[src/rtl/sys_ctrl_tx_framer.sv]
// sys_ctrl_tx_framer: queues read/ALU messages and serialises them low byte first to the UART TX.
// SYS_TX_TOGGLE_EN: Tx_Data_valid_o toggles once per byte instead of pulsing.
module sys_ctrl_tx_framer #(
   parameter int WIDTH     = 8,
   parameter int RES_BYTES = 2,
   parameter int DEPTH     = 4,
   parameter int BUSY_TO   = 15
) (
   input  logic                       CLK_i,
   input  logic                       Reset_i,
   input  logic [WIDTH-1:0]           RdData_i,
   input  logic                       Rd_valid_i,
   input  logic [RES_BYTES*WIDTH-1:0] ALU_out_i,
   input  logic                       ALU_out_valid_i,
   input  logic [3:0]                 ALU_FUN_i,
   input  logic                       Busy_i,
   output logic [WIDTH-1:0]           Tx_Data_o,
   output logic                       Tx_Data_valid_o,
   output logic                       Full_o,
   output logic                       Drop_o
);
   localparam int PW = RES_BYTES*WIDTH;
   localparam int NW = $clog2(RES_BYTES+1);
   localparam int AW = $clog2(DEPTH);
   localparam int TW = $clog2(BUSY_TO+1);
   localparam logic [AW:0] FULL_CNT = (AW+1)'(DEPTH);
   typedef enum logic [2:0] {IDLE, LOAD, SEND, WAIT_BUSY, WAIT_DONE} state_t;
   state_t state_q, state_d;
   logic [PW-1:0] pay_mem [DEPTH];
   logic [NW-1:0] nb_mem [DEPTH];
   logic [AW-1:0] wr_q, rd_q;
   logic [AW:0] cnt_q, cnt_d;
   logic [PW-1:0] shift_q, shift_d, in_pay;
   logic [NW-1:0] bytes_q, bytes_d, in_nb;
   logic [TW-1:0] timer_q, timer_d;
   logic [WIDTH-1:0] tx_d;
   logic txv_d, push, pop, accept, drop_d, strobe, arith;
   // An ALU result wins over a simultaneous read; the read is reported as dropped.
   always_comb begin
      arith  = ALU_out_valid_i && ALU_FUN_i[3:2] == 2'b00;
      in_pay = arith ? ALU_out_i : ALU_out_valid_i ? PW'(ALU_out_i[WIDTH-1:0]) : PW'(RdData_i);
      in_nb  = arith ? NW'(RES_BYTES) : NW'(1);
      push   = Rd_valid_i | ALU_out_valid_i;
      pop    = state_q == LOAD;
      accept = push && (cnt_q != FULL_CNT || pop);
      drop_d = (Rd_valid_i && ALU_out_valid_i) || (push && !accept);
      cnt_d  = cnt_q + (AW+1)'(accept) - (AW+1)'(pop);
   end
   always_ff @(posedge CLK_i or posedge Reset_i)
      if (Reset_i) begin
         wr_q   <= '0;
         rd_q   <= '0;
         cnt_q  <= '0;
         Full_o <= 1'b0;
         Drop_o <= 1'b0;
      end else begin
         wr_q   <= wr_q + AW'(accept);
         rd_q   <= rd_q + AW'(pop);
         cnt_q  <= cnt_d;
         Full_o <= cnt_d == FULL_CNT;
         Drop_o <= drop_d;
      end
   always_ff @(posedge CLK_i)
      if (accept) begin
         pay_mem[wr_q] <= in_pay;
         nb_mem[wr_q]  <= in_nb;
      end
   always_ff @(posedge CLK_i or posedge Reset_i)
      if (Reset_i) state_q <= IDLE;
      else state_q <= state_d;
   always_comb begin
      state_d = state_q;
      case (state_q)
         IDLE:      if (|cnt_q) state_d = LOAD;
         LOAD:      state_d = SEND;
         SEND:      if (!Busy_i) state_d = WAIT_BUSY;
         WAIT_BUSY: if (Busy_i) state_d = WAIT_DONE;
                    else if (timer_q == TW'(BUSY_TO-1)) state_d = SEND;
         WAIT_DONE: if (!Busy_i) state_d = bytes_q == NW'(1) ? IDLE : SEND;
         default:   state_d = IDLE;
      endcase
   end
   always_comb begin
      strobe  = state_q == SEND && !Busy_i;
      shift_d = shift_q;
      bytes_d = bytes_q;
      timer_d = timer_q;
      tx_d    = Tx_Data_o;
      if (pop) begin
         shift_d = pay_mem[rd_q];
         bytes_d = nb_mem[rd_q];
      end
      if (strobe) begin
         tx_d    = shift_q[WIDTH-1:0];
         timer_d = '0;
      end
      if (state_q == WAIT_BUSY) timer_d = timer_q + 1'b1;
      if (state_q == WAIT_DONE && !Busy_i) begin
         shift_d = shift_q >> WIDTH;
         bytes_d = bytes_q - 1'b1;
      end
`ifdef SYS_TX_TOGGLE_EN
      txv_d = Tx_Data_valid_o ^ strobe;
`else
      txv_d = strobe;
`endif
   end
   always_ff @(posedge CLK_i or posedge Reset_i)
      if (Reset_i) begin
         shift_q         <= '0;
         bytes_q         <= '0;
         timer_q         <= '0;
         Tx_Data_o       <= '0;
         Tx_Data_valid_o <= 1'b0;
      end else begin
         shift_q         <= shift_d;
         bytes_q         <= bytes_d;
         timer_q         <= timer_d;
         Tx_Data_o       <= tx_d;
         Tx_Data_valid_o <= txv_d;
      end
endmodule

[config.mk]
export PLATFORM = ihp-sg13g2
export DESIGN_NAME = sys_ctrl_tx_framer
export DESIGN_NICKNAME = d
export VERILOG_FILES = /design/src/rtl/sys_ctrl_tx_framer.sv
export SDC_FILE = /design/constraint.sdc
export NUM_CORES = 1
export LEC_CHECK = 0
export ABC_CLOCK_PERIOD_IN_PS = 1400
export BUFFER_PORTS_ARGS = -buffer_cell sg13g2_buf_2
export CAP_MARGIN = 20
export CORE_UTILIZATION = 59
export DETAILED_ROUTE_END_ITERATION = 10
export GPL_ROUTABILITY_DRIVEN = 0
export PLACE_DENSITY = 0.82
export SYNTH_ARGS = -nofsm -noshare
export SYNTH_HDL_FRONTEND = slang
export SYNTH_SLANG_ARGS = --single-unit
[constraint.sdc]
create_clock -name CLK_i -period 1.4 [get_ports CLK_i]
set_input_delay 0.14 -clock CLK_i [delete_from_list [all_inputs] [get_ports CLK_i]]
set_output_delay 0.14 -clock CLK_i [all_outputs]
set_load 0.02 [all_outputs]
Word level (Yosys, flattened, before mapping)
Memory sizes are Yosys's and may differ from the RTL's.
Index checks and enable logic that the tools add are counted.

storage, ports and cells
  bits in registers = 43
  logic and storage cells = 66
  memory bits (writable) = 72
  memories kept = 2

operators by class
  reduce and logical (&&, ||, !) cells = 16
  mux-type cells = 18
  equality and inequality tests = 12
  add/sub/neg operators = 6
  bitwise gates (word level) = 1

memory list
  name     words  bits a word  read ports  clocked after memory_dff  wr ports  line  text
  pay_mem  4      16           1           0                         1         29    logic [PW-1:0] pay_mem [DEPTH];
  nb_mem   4      2            1           0                         1         30    logic [NW-1:0] nb_mem [DEPTH];

operator list
  operator               number
  $mux W16               3
  $mux W3                5
  $pmux W3 S5            1
  $mux W2                4
  $mux W4                2
  $mux W8                1
  $eq A3 B2 Y1 const B   2
  $eq A3 B3 Y1 const B   2
  $logic_and A1 B1 Y1    6
  $ne A2 B2 Y1 const B   3
  $ne A3 B3 Y1 const B   2
  $add A2 B1 Y2          2
  $add A4 B1 Y4 const B  1
  $eq A4 B4 Y1 const B   1
  $reduce_and A4 Y1      1
  $reduce_bool A2 Y1     2
  $add A3 B1 Y3          1
  $eq A3 B1 Y1 const B   1
  $logic_not A3 Y1       1
  $reduce_or A3 Y1       1
  $sub A3 B1 Y3          1
  $eq A2 B1 Y1 const B   1
  $logic_not A1 Y1       2
  $logic_not A2 Y1       1
  other kinds (4)        6

Depth between registers and ports, before layout
Gate-level depths: netlist of run 1.

  word-level depth = 6
  mapped depth = 8
  gate-level depth less buffers = 4

Worst setup path after synthesis of run 1
OpenSTA, ideal clock, no wires.

  kind = flip-flop to flip-flop
  from = reg cnt_q[0]
  to = mem nb_mem[1][1] in the netlist's numbering
  setup time = 0.118 ns
  cell stages (with the launch flop) = 9
  period minus slack after synthesis = 1.006 ns
  arrival time = 0.888 ns
  setup slack = 0.394 ns
  path buffers = 4
  required time = 1.282 ns
  path through = dfrbpq_1 > buf_8 > nor2_2 > and2_2 > buf_8 > a21oi_2 > buf_8 > buf_16 > mux2_1

between the ends
  longest elaborated chain between the ends = 5

RTL lines
  element                        line  text
  from (decl)                    32    logic [AW:0] cnt_q, cnt_d;
  from (signal assigned)         59    cnt_q <= cnt_d;
  $ne A3 B3 Y1                   45    accept = push && (cnt_q != FULL_CNT || pop);
  $logic_or A1 B1 Y1             45
  $logic_and A1 B1 Y1            45
  $mux W1                        64    if (accept) begin
  $mux W1 (not written as such)  66    nb_mem[wr_q] <= in_nb;
  to (decl)                      30

Every way passes these cells.

Final worst setup path of run 1
  from = reg state_q[1]
  to = mem pay_mem[0][2] in the netlist's numbering

between the ends
  longest elaborated chain between the ends = 5

RTL lines
  element                        line  text
  from (decl)                    28    state_t state_q, state_d;
  from (signal assigned)         70    else state_q <= state_d;
  $eq A3 B1 Y1                   44    pop = state_q == LOAD;
  $logic_or A1 B1 Y1             45
  $logic_and A1 B1 Y1            45
  $mux W1                        64
  $mux W1 (not written as such)  65    pay_mem[wr_q] <= in_pay;
  to (decl)                      29

Every way passes these cells.

==> reports/metrics.cfg, run 1 <==
[synthesis]
ys_ff_latch=115
netlist_top_cells_area=dfrbpq_1 (57%), mux2_1 (16%), mux4_1 (7.0%), a22oi_1 (2.3%), buf_8 (1.9%)
synth_seq_area_share_pct=57.1
ys_top_cells_by_count=dfrbpq_1 (115), mux2_1 (89), a22oi_1 (21)
yosys.area.top_type_share_pct=57.1
syn_inst=398
synth.most_common_cell=dfrbpq_1
syn_area_per_cell_sq_um=24.8
synth-main-ff-cell=dfrbpq_1
synth_warnings=1
synth_cell_types=35
netlist_area_sq_um=9870
yosysTopAreaCell=dfrbpq_1

[job]
cap_violations=0

[timing]
rsz0062_at_grt=false
fin_crit_sh_pct=88.4
fanout_violations=1
fin_skew_ns=0.00937
fin_crit_ns=1.24
max-slew-margin-rel_pct=87.4
slew_viol_final=0
max_freq_mhz=808
setup_viol=0
finalHoldViolCount=1
setup_tns_ns=0
holdWs_ns=-0.00650
tightest_slew_ns=0.317

[layout]
drive_gt1_share_pct=20.2
nFillCells=657
multi_input_area_sq_um=3570
layout-area-overhead-vs-synth_pct=17.2
layout.cells.non_filler=584
fin_nets=606
antenna_cells=0
design_area_sq_um=11600
seq_area_sq_um=5630

[clock_network]
clkTransAtPathRegs_ns=0.04
cts_max_path_buffers=3
cts_root_buf=buf_4
cts_setup_buffers=0
cts_buffers=49
htree_levels=5
clk_latency_ns=0.42
postCtsResizedCells=0
ctsHoldBuffers=4
cts_tree=built
cts.sinks=115

[global_routing]
metal3_usage_pct=12.2
grt.total_usage_pct=8.05
gr-usage-metal4_pct=0
busiest_layer=Metal2
grt_first_pass_wirelength_um=24700
gr-total-overflow=0
antenna_found_initial=0
grt_max_degree=17
grt_pass1_vias=3651
grt_use_metal2_pct=20.9

[pwr]
p_total_w=0.0131
power_leakage_nw=367
power_density_nw_per_um2=1130
ir_drop_mv=11.1

[routing]
first_pass_iters=4
totalWireLength_um=15200
wl_metal2_um=8520
antenna_left=0
wl_per_cell_um=26.1
dr.first_iter.drc_count=167
wl_metal4_um=228
vias_per_cell=5.79
wl_metal3_um=6500
drc_errors=0
vias=3382

[setup_path]
startpoint=state_q[1]
r2r_cells=6
crit-reg2reg-launch=state_q[1]
critical_path_class=reg -> reg
crit_path_max_fanout=7
cp-end-kind=flop
cp.required_ns=1.70
worstSetupStartpointType=flop
arrival_ns=1.54

[die]
die_y_um=164
die_w_um=164
die-area_sq_um=27000
core_region_area_sq_um=16000
row_count=33
initial_core_util_pct=61.5
io_pins=44
num_tap_cells=0

[outcome]
status=finished, violations left
violations=hold timing, fanout limit

[hold_path]
hold_class=in -> reg
whs_path_depth=3
hp-start=ALU_out_valid_i

[place]
placed_cell_area_sq_um=10600
dp_cells=518
io_buffers=41
hpwlAfterDp_um=10900

sequential cells by signal, summed over array words and instances, names as in the netlist:
name	count
timer_q	4
nb_mem	8
shift_q	16
rd_q	2
Drop_o	1
Tx_Data_valid_o	1
wr_q	2
state_q	3
Tx_Data_o	8
cnt_q	3
Full_o	1
pay_mem	64
bytes_q	2
path summary, 6_finish.rpt:
path | end | slack (ns)
hold reg to reg | bytes_q[1] | 0.32
min in group asynchronous | Tx_Data_o[4] | 0.05
setup / recovery | pay_mem[0][2] | 0.16
max in group asynchronous | wr_q[1] | 0.99
hold / removal | Drop_o | -0.007
setup reg to reg | pay_mem[0][2] | 0.16
critical path: stages, from the launching register on:
cell and delay (ns):
dfrbpq_1 0.24, buf_1 0.15, nor2_2 0.08, o21ai_1 0.11
buf_2 0.15, buf_1 0.20, mux2_1 0.20
cell families after synthesis:
family / after synthesis / synth area share, %
compound gates: 44 / 4.81
xor+xnor: 8 / 1.18
buf+inv: 49 / 6.69
flops: 115 / 57.1
mux: 107 / 23.3
other cells: 1 / 0.0736
simple gates: 74 / 6.82
cell usage in the layout, fill, tap and decap left out, types with 3 or more instances in the layout:
cell type and count:
a21oi_1 5, o21ai_1 10, a21o_1 3, dfrbpq_1 115, nand3b_1 4, nand3_1 6, nand4_1 3, buf_8 21
buf_2 52, a21oi_2 3, mux2_1 89, tiehi 72, buf_4 33, inv_1 31, nand2b_1 3, and2_1 14
buf_1 23, a22oi_1 21, nor2_1 10, mux4_1 18, dlygate4sd3_1 4, nand2_1 20, xnor2_1 6
layout make-up:
class                   count  area share, %
clock inverters            13          0.612
tie cells                  72           4.52
clock buffers              49           7.40
multi-input cells         233           30.8
repair buffers             84           7.10
flip-flops and latches    115           48.7
inverters                  18          0.847
routing by layer:
layer | part of all wire, % | up-vias
Metal1 | - | 1820
Metal5 | 0 | -
Metal4 | 1.5 | 0
Metal2 | 56 | 1517
Metal3 | 43 | 45
report_power, final:
group	internal, W	total (W)	switching (W)
Combinational	0.00204	0.00339	0.00135
Sequential	0.00635	0.00694	0.000597
Clock	0.00172	0.00274	0.00102
metrics by stage:
step,hold slack (ns),setup WS [ns],utilization (%)
floorplan,0.230,0.302,-
global placement,0.298,0.184,65.9
detailed placement,0.303,0.169,65.9
CTS,0.000450,0.146,72.1
global route,0.00224,0.0707,72.1
finish,-0.00650,0.162,72.1
Power figures use the tool's default switching activity.
==> run 2, diff against run 1 <==
--- a/config.mk
+++ b/config.mk
@@ -9,6 +9,7 @@
 export BUFFER_PORTS_ARGS = -buffer_cell sg13g2_buf_2
 export CAP_MARGIN = 20
 export CORE_UTILIZATION = 59
+export CTS_CLUSTER_DIAMETER = 30
 export DETAILED_ROUTE_END_ITERATION = 10
 export GPL_ROUTABILITY_DRIVEN = 0
 export PLACE_DENSITY = 0.82
==> constraint.sdc (replaced) <==
create_clock -name CLK_i -period 1.4 [get_ports CLK_i]
set_input_delay 0 -clock CLK_i [delete_from_list [all_inputs] [get_ports CLK_i]]
set_output_delay 0 -clock CLK_i [all_outputs]
set_load 0.02 [all_outputs]
==> reports/metrics.cfg, run 2 (synthesis gave the netlist of run 1 again) <==
[pwr]
p_int_w=0.0101  ; +0.39%
power_density_nw_per_um2=1100  ; -2.9%
power_frac_seq_pct=52.9  ; -0.2 points
p_total_w=0.0132  ; +0.79%
clockPowerShare_pct=21.0  ; about the same
p_sw_share_pct=23.0  ; +0.31 points
power_leakage_nw=353  ; -3.7%
p_switching_w=0.00303  ; +2.2%
ir_drop_mv=18.0  ; +63%
combPwrFrac_pct=26.1  ; +0.2 points

[clock_network]
cts_buffers=49  ; unchanged
cts_tree=built
cts.sinks=115  ; unchanged
htree_levels=5  ; unchanged
cts_max_path_buffers=3  ; unchanged
clk_latency_ns=0.43  ; about the same
clkTransAtPathRegs_ns=0.04  ; about the same
postCtsResizedCells=0  ; unchanged
cts_root_buf=buf_4

[place]
hpwlAfterDp_um=11100  ; +1.5%
io_buffers=41  ; unchanged

[hold_path]
hold_class=in -> reg
hp-start=Rd_valid_i
whs_path_depth=4  ; +1
whs_endpoint=Drop_o

[setup_path]
cp.required_ns=1.71  ; about the same
r2r_slack_ns=0.11  ; -0.05 ns
critical_path_class=reg -> reg
r2r-end=pay_mem[2][11]
crit-reg2reg-launch=state_q[0]
crit_path_max_fanout=8  ; +1
cp-end-kind=flop
r2r_cells=5  ; -1
arrival_ns=1.60  ; +0.06 ns
worstSetupStartpointType=flop

[timing]
max-slew-margin-rel_pct=87.8  ; +0.45 points
rsz0062_at_grt=false
setup_tns_ns=0  ; unchanged
fin_skew_ns=0.0104  ; +0.00101 ns
tightest_slew_ns=0.305  ; -0.0113 ns
fin_crit_ns=1.29  ; +0.0527 ns
fin_crit_sh_pct=92.2  ; +3.8 points
slew_viol_final=0  ; unchanged
fanout_violations=1  ; unchanged
setup_viol=0  ; unchanged
max_freq_mhz=775  ; -4.1%
finalHoldViolCount=0  ; -1

[routing]
drc_errors=0  ; unchanged
dr.first_iter.drc_count=255  ; +53%
totalWireLength_um=16000  ; +4.9%
antenna_left=0  ; unchanged
wl_per_cell_um=26.3  ; +0.56%
vias_per_cell=5.82  ; +0.57%
first_pass_iters=4  ; unchanged
vias=3547  ; +4.9%

[outcome]
status=finished, violations left
violations=fanout limit

[global_routing]
grt.total_usage_pct=8.54  ; +0.49 points
grt_pass1_vias=3850  ; +5.5%
gr-total-overflow=0  ; unchanged
grt_max_degree=17  ; unchanged
grt_first_pass_wirelength_um=25800  ; +4.3%
antenna_found_initial=0  ; unchanged

[layout]
fin_nets=631  ; +4.1%
layout-area-overhead-vs-synth_pct=21.6
mostFrequentLayoutCells=dfrbpq_1 (115), mux2_1 (89), tiehi (72), buf_2 (48), buf_4 (35)
largest_reg_flops=64  ; unchanged
top_regs=pay_mem x64, shift_q x16
final_common_cell=dfrbpq_1
drive_gt1_share_pct=19.0  ; -1.2 points
regMostFlops=pay_mem
antenna_cells=0  ; unchanged

[die]
core_region_area_sq_um=16000  ; unchanged
die_w_um=164  ; unchanged
die-area_sq_um=27000  ; unchanged
io_pins=44  ; unchanged
initial_core_util_pct=61.5  ; unchanged
die_y_um=164  ; unchanged
num_tap_cells=0  ; unchanged
row_count=33  ; unchanged

[job]
cap_violations=0  ; unchanged

## run 2: changes by cell type in the layout (fill, tap and decap cells not counted)
cell and delta:
buf_2 -4, dlygate4sd3_1 +27, buf_4 +2
## run 2: critical path, cell delays in order (launching register included)
cell	delay, ns
dfrbpq_1	0.26
nor2b_2	0.16
nand2_2	0.14
a21oi_2	0.28
buf_8	0.16
mux2_1	0.18
## run 2: final cells by class
class                   count  area (sq um)
tie cells                  72           523
clock inverters            13          70.8
clock buffers              49           856
fillers                   606          4040
multi-input cells         233          3570
flip-flops and latches    115          5630
repair buffers            109          1260
inverters                  18          98.0
## run 2: power groups by stage
stage | combinational, W | clock (W) | sequential, W
2_1_floorplan | 0.00303 | 0 | 0.00677
3_3_place_gp | 0.00328 | 0 | 0.00694
3_5_place_dp | 0.00336 | 0 | 0.00701
4_1_cts | 0.00345 | 0.00279 | 0.00697
5_1_grt | 0.00372 | 0.00298 | 0.00709
6_report | 0.00344 | 0.00277 | 0.00697
## run 2: repair_timing
item / 4_1_cts / 5_1_grt
setup buffers: 0 / 0
hold endpoints to repair: 84 / 0
hold buffers: 31 / 0
## run 2: how the worst max path moves through the flow
stage / cells past startpoint / start / endpoint / slack, ns
finish: 5 / state_q[0] / pay_mem[2][11] / 0.11
global route: 5 / state_q[0] / pay_mem[2][1] / 0.04
CTS: 5 / state_q[0] / pay_mem[2][11] / 0.11
detailed placement: 5 / state_q[0] / pay_mem[2][1] / 0.14
global placement: 5 / state_q[0] / pay_mem[2][2] / 0.15
floorplan: 8 / cnt_q[0] / nb_mem[1][1] / 0.39
## run 2: stage by stage
step / instances / utilization (%) / area, sq um / setup slack [ns] / hold WS, ns
after detailed placement: 516 / 65.9 / 10600 / 0.139 / 0.196
after global routing: 609 / 74.8 / 12000 / 0.0399 / 0.142
after global placement: 516 / 65.9 / 10600 / 0.153 / 0.189
after floorplan: 469 / - / 10400 / 0.394 / 0.0896
after CTS: 609 / 74.8 / 12000 / 0.112 / 0.134
final: 609 / 74.8 / 12000 / 0.110 / 0.163
## run 2: metal layers
layer / up-vias / GRT usage [%] / wire length [um]
Metal1: 1868 / - / -
Metal2: 1637 / 22.3 / 8990
Metal3: 42 / 12.9 / 6790
Metal4: 0 / 0 / 210
Metal5: - / 0 / 0
==> run 3, diff against run 2 <==
--- a/config.mk
+++ b/config.mk
@@ -6,13 +6,13 @@
 export NUM_CORES = 1
 export LEC_CHECK = 0
 export ABC_CLOCK_PERIOD_IN_PS = 1400
-export BUFFER_PORTS_ARGS = -buffer_cell sg13g2_buf_2
+export BUFFER_PORTS_ARGS = -buffer_cell sg13g2_buf_1
 export CAP_MARGIN = 20
 export CORE_UTILIZATION = 59
 export CTS_CLUSTER_DIAMETER = 30
 export DETAILED_ROUTE_END_ITERATION = 10
 export GPL_ROUTABILITY_DRIVEN = 0
-export PLACE_DENSITY = 0.82
+export PLACE_DENSITY_LB_ADDON = 0.25
 export SYNTH_ARGS = -nofsm -noshare
 export SYNTH_HDL_FRONTEND = slang
 export SYNTH_SLANG_ARGS = --single-unit
==> reports/metrics.cfg, run 3 (synthesis gave the netlist of run 1 again) <==
[timing]
max_freq_mhz=760  ; -2.0%
fin_crit_ns=1.32  ; +0.0257 ns
setup_tns_ns=0  ; unchanged
rsz0062_at_grt=false
setup_viol=0  ; unchanged
max-slew-margin-rel_pct=85.0  ; -2.8 points
slew_viol_final=0  ; unchanged
finalHoldViolCount=0  ; unchanged
tightest_slew_ns=0.376  ; +0.0705 ns
fin_crit_sh_pct=94.0  ; +1.8 points
fin_skew_ns=0.00902  ; -0.00136 ns
fanout_violations=1  ; unchanged

[clock_network]
clk_latency_ns=0.43  ; about the same
htree_levels=5  ; unchanged
postCtsResizedCells=0  ; unchanged
cts_root_buf=buf_4
cts_max_path_buffers=3  ; unchanged
clkTransAtPathRegs_ns=0.04  ; about the same
cts_buffers=49  ; unchanged
cts.sinks=115  ; unchanged
cts_tree=built

[outcome]
status=finished, violations left
violations=fanout limit

[pwr]
clockPowerShare_pct=21.0  ; about the same
combPwrFrac_pct=26.0  ; about the same
p_sw_share_pct=22.9  ; -0.084 points
power_leakage_nw=343  ; -2.9%
p_switching_w=0.00300  ; -1.1%
p_int_w=0.0101  ; -0.61%
ir_drop_mv=8.44  ; -53%
power_density_nw_per_um2=1100  ; about the same
power_frac_seq_pct=53.0  ; about the same
p_total_w=0.0131  ; -0.72%

[die]
die_y_um=164  ; unchanged
initial_core_util_pct=61.5  ; unchanged
row_count=33  ; unchanged
core_region_area_sq_um=16000  ; unchanged
io_pins=44  ; unchanged
die_w_um=164  ; unchanged
num_tap_cells=0  ; unchanged
die-area_sq_um=27000  ; unchanged

[layout]
mostFrequentLayoutCells=dfrbpq_1 (115), mux2_1 (89), tiehi (72), buf_1 (70), buf_4 (36)
fin_util_pct=74.3  ; -0.54 points
layout-area-overhead-vs-synth_pct=20.8
layout.cells.non_filler=613  ; +0.66%
largest_reg_flops=64  ; unchanged
regMostFlops=pay_mem
seq_area_sq_um=5630  ; unchanged
fin_nets=635  ; +0.63%
top_regs=pay_mem x64, shift_q x16
drive_gt1_share_pct=11.9  ; -7.1 points
antenna_cells=0  ; unchanged
nFillCells=670  ; +11%
multi_input_area_sq_um=3570  ; unchanged
final_common_cell=dfrbpq_1

[global_routing]
grt_max_degree=17  ; unchanged
grt.total_usage_pct=8.38  ; -0.16 points
grt_first_pass_wirelength_um=25400  ; -1.5%
antenna_found_initial=0  ; unchanged
grt_pass1_vias=3930  ; +2.1%
gr-total-overflow=0  ; unchanged

[routing]
wl_metal4_um=242  ; +15%
vias_per_cell=5.80  ; -0.43%
vias=3555  ; +0.23%
wl_metal2_um=8960  ; -0.34%
drc_errors=0  ; unchanged
first_pass_iters=4  ; unchanged
antenna_left=0  ; unchanged
wl_metal3_um=6580  ; -3.1%
totalWireLength_um=15800  ; -1.3%
wl_per_cell_um=25.7  ; -1.9%
dr.first_iter.drc_count=185  ; -27%

[place]
hpwlAfterDp_um=11100  ; +0.55%
dp_cells=520  ; +0.78%
io_buffers=41  ; unchanged

[setup_path]
arrival_ns=1.62  ; +0.02 ns
crit_buf_inv=1  ; unchanged
worstSetupStartpointType=flop
worst_path_dominant_cell_family=compound AO/OA/AOI/OAI gates
slowest_stage=o21ai_1
crit_path_max_fanout=7  ; -1
worstPathCellList=nor2_2 > nand2_2 > o21ai_1 > buf_2 > mux2_1
cp-end-kind=flop
critical_path_class=reg -> reg
cpPeakStageDelay_ns=0.33  ; +0.05 ns
cp.required_ns=1.71  ; about the same

[job]
cap_violations=0  ; unchanged

[hold_path]
hold_class=in -> reg

run 3: metrics by stage:
stage	hold WS (ns)	setup WS, ns	cell area, sq um
floorplan	0.0896	0.394	10400
global placement	0.185	0.153	10500
detailed placement	0.187	0.116	10500
CTS	0.117	0.0921	11900
global route	0.109	0.0178	11900
finish	0.131	0.0838	11900
run 3: final cells by class:
type                            instances  share of cell area [%]
Sequential cell                       115                    47.3
Multi-Input combinational cell        233                    29.9
Timing Repair Buffer                  113                    9.81
Clock buffer                           49                    7.19
Tie cell                               72                    4.39
Inverter                               18                   0.822
Clock inverter                         13                   0.594
run 3: path summary, 6_finish.rpt:
| kind | start | end | slack (ns) | depth (start not counted) |
|---|---|---|---|---|
| setup / recovery | cnt_q[0] | pay_mem[0][4] | 0.08 | 5 |
| hold / removal | Rd_valid_i | Drop_o | 0.13 | 4 |
| setup reg to reg | cnt_q[0] | pay_mem[0][4] | 0.08 | 5 |
| hold reg to reg | Tx_Data_o[0] | Tx_Data_o[0] | 0.31 | 1 |
| max in group asynchronous | Reset_i | shift_q[14] | 0.70 | 5 |
| min in group asynchronous | Reset_i | state_q[0] | 0.29 | 3 |
run 3: layer usage:
| metal | GRT usage (%) | up-vias | share of wire (%) |
|---|---|---|---|
| Metal4 | 0.119 | 0 | 1.5 |
| Metal2 | 21.5 | 1606 | 57 |
| Metal5 | 0 | - | 0 |
| Metal3 | 12.8 | 67 | 42 |
| Metal1 | - | 1882 | - |
run 3: timing repair:
item | in CTS | in global routing
hold buffers | 31 | 0
setup buffers | 0 | 0
endpoints found under the hold margin | 76 | 0
run 3: power by group through the flow:
stage	registers, W	logic, W	clock network (W)
final	0.00694	0.00340	0.00275
after global routing	0.00705	0.00368	0.00295
after CTS	0.00695	0.00341	0.00276
after detailed placement	0.00699	0.00334	0
after global placement	0.00693	0.00324	0
after floorplan	0.00677	0.00303	0
run 3: worst min-delay path, delay by kind of cell:
kind,cells,cell delay (ns)
AO/OA/AOI/OAI,1,0.04
buffers and inverters,2,0.44
AND/OR/NAND/NOR,1,0.04
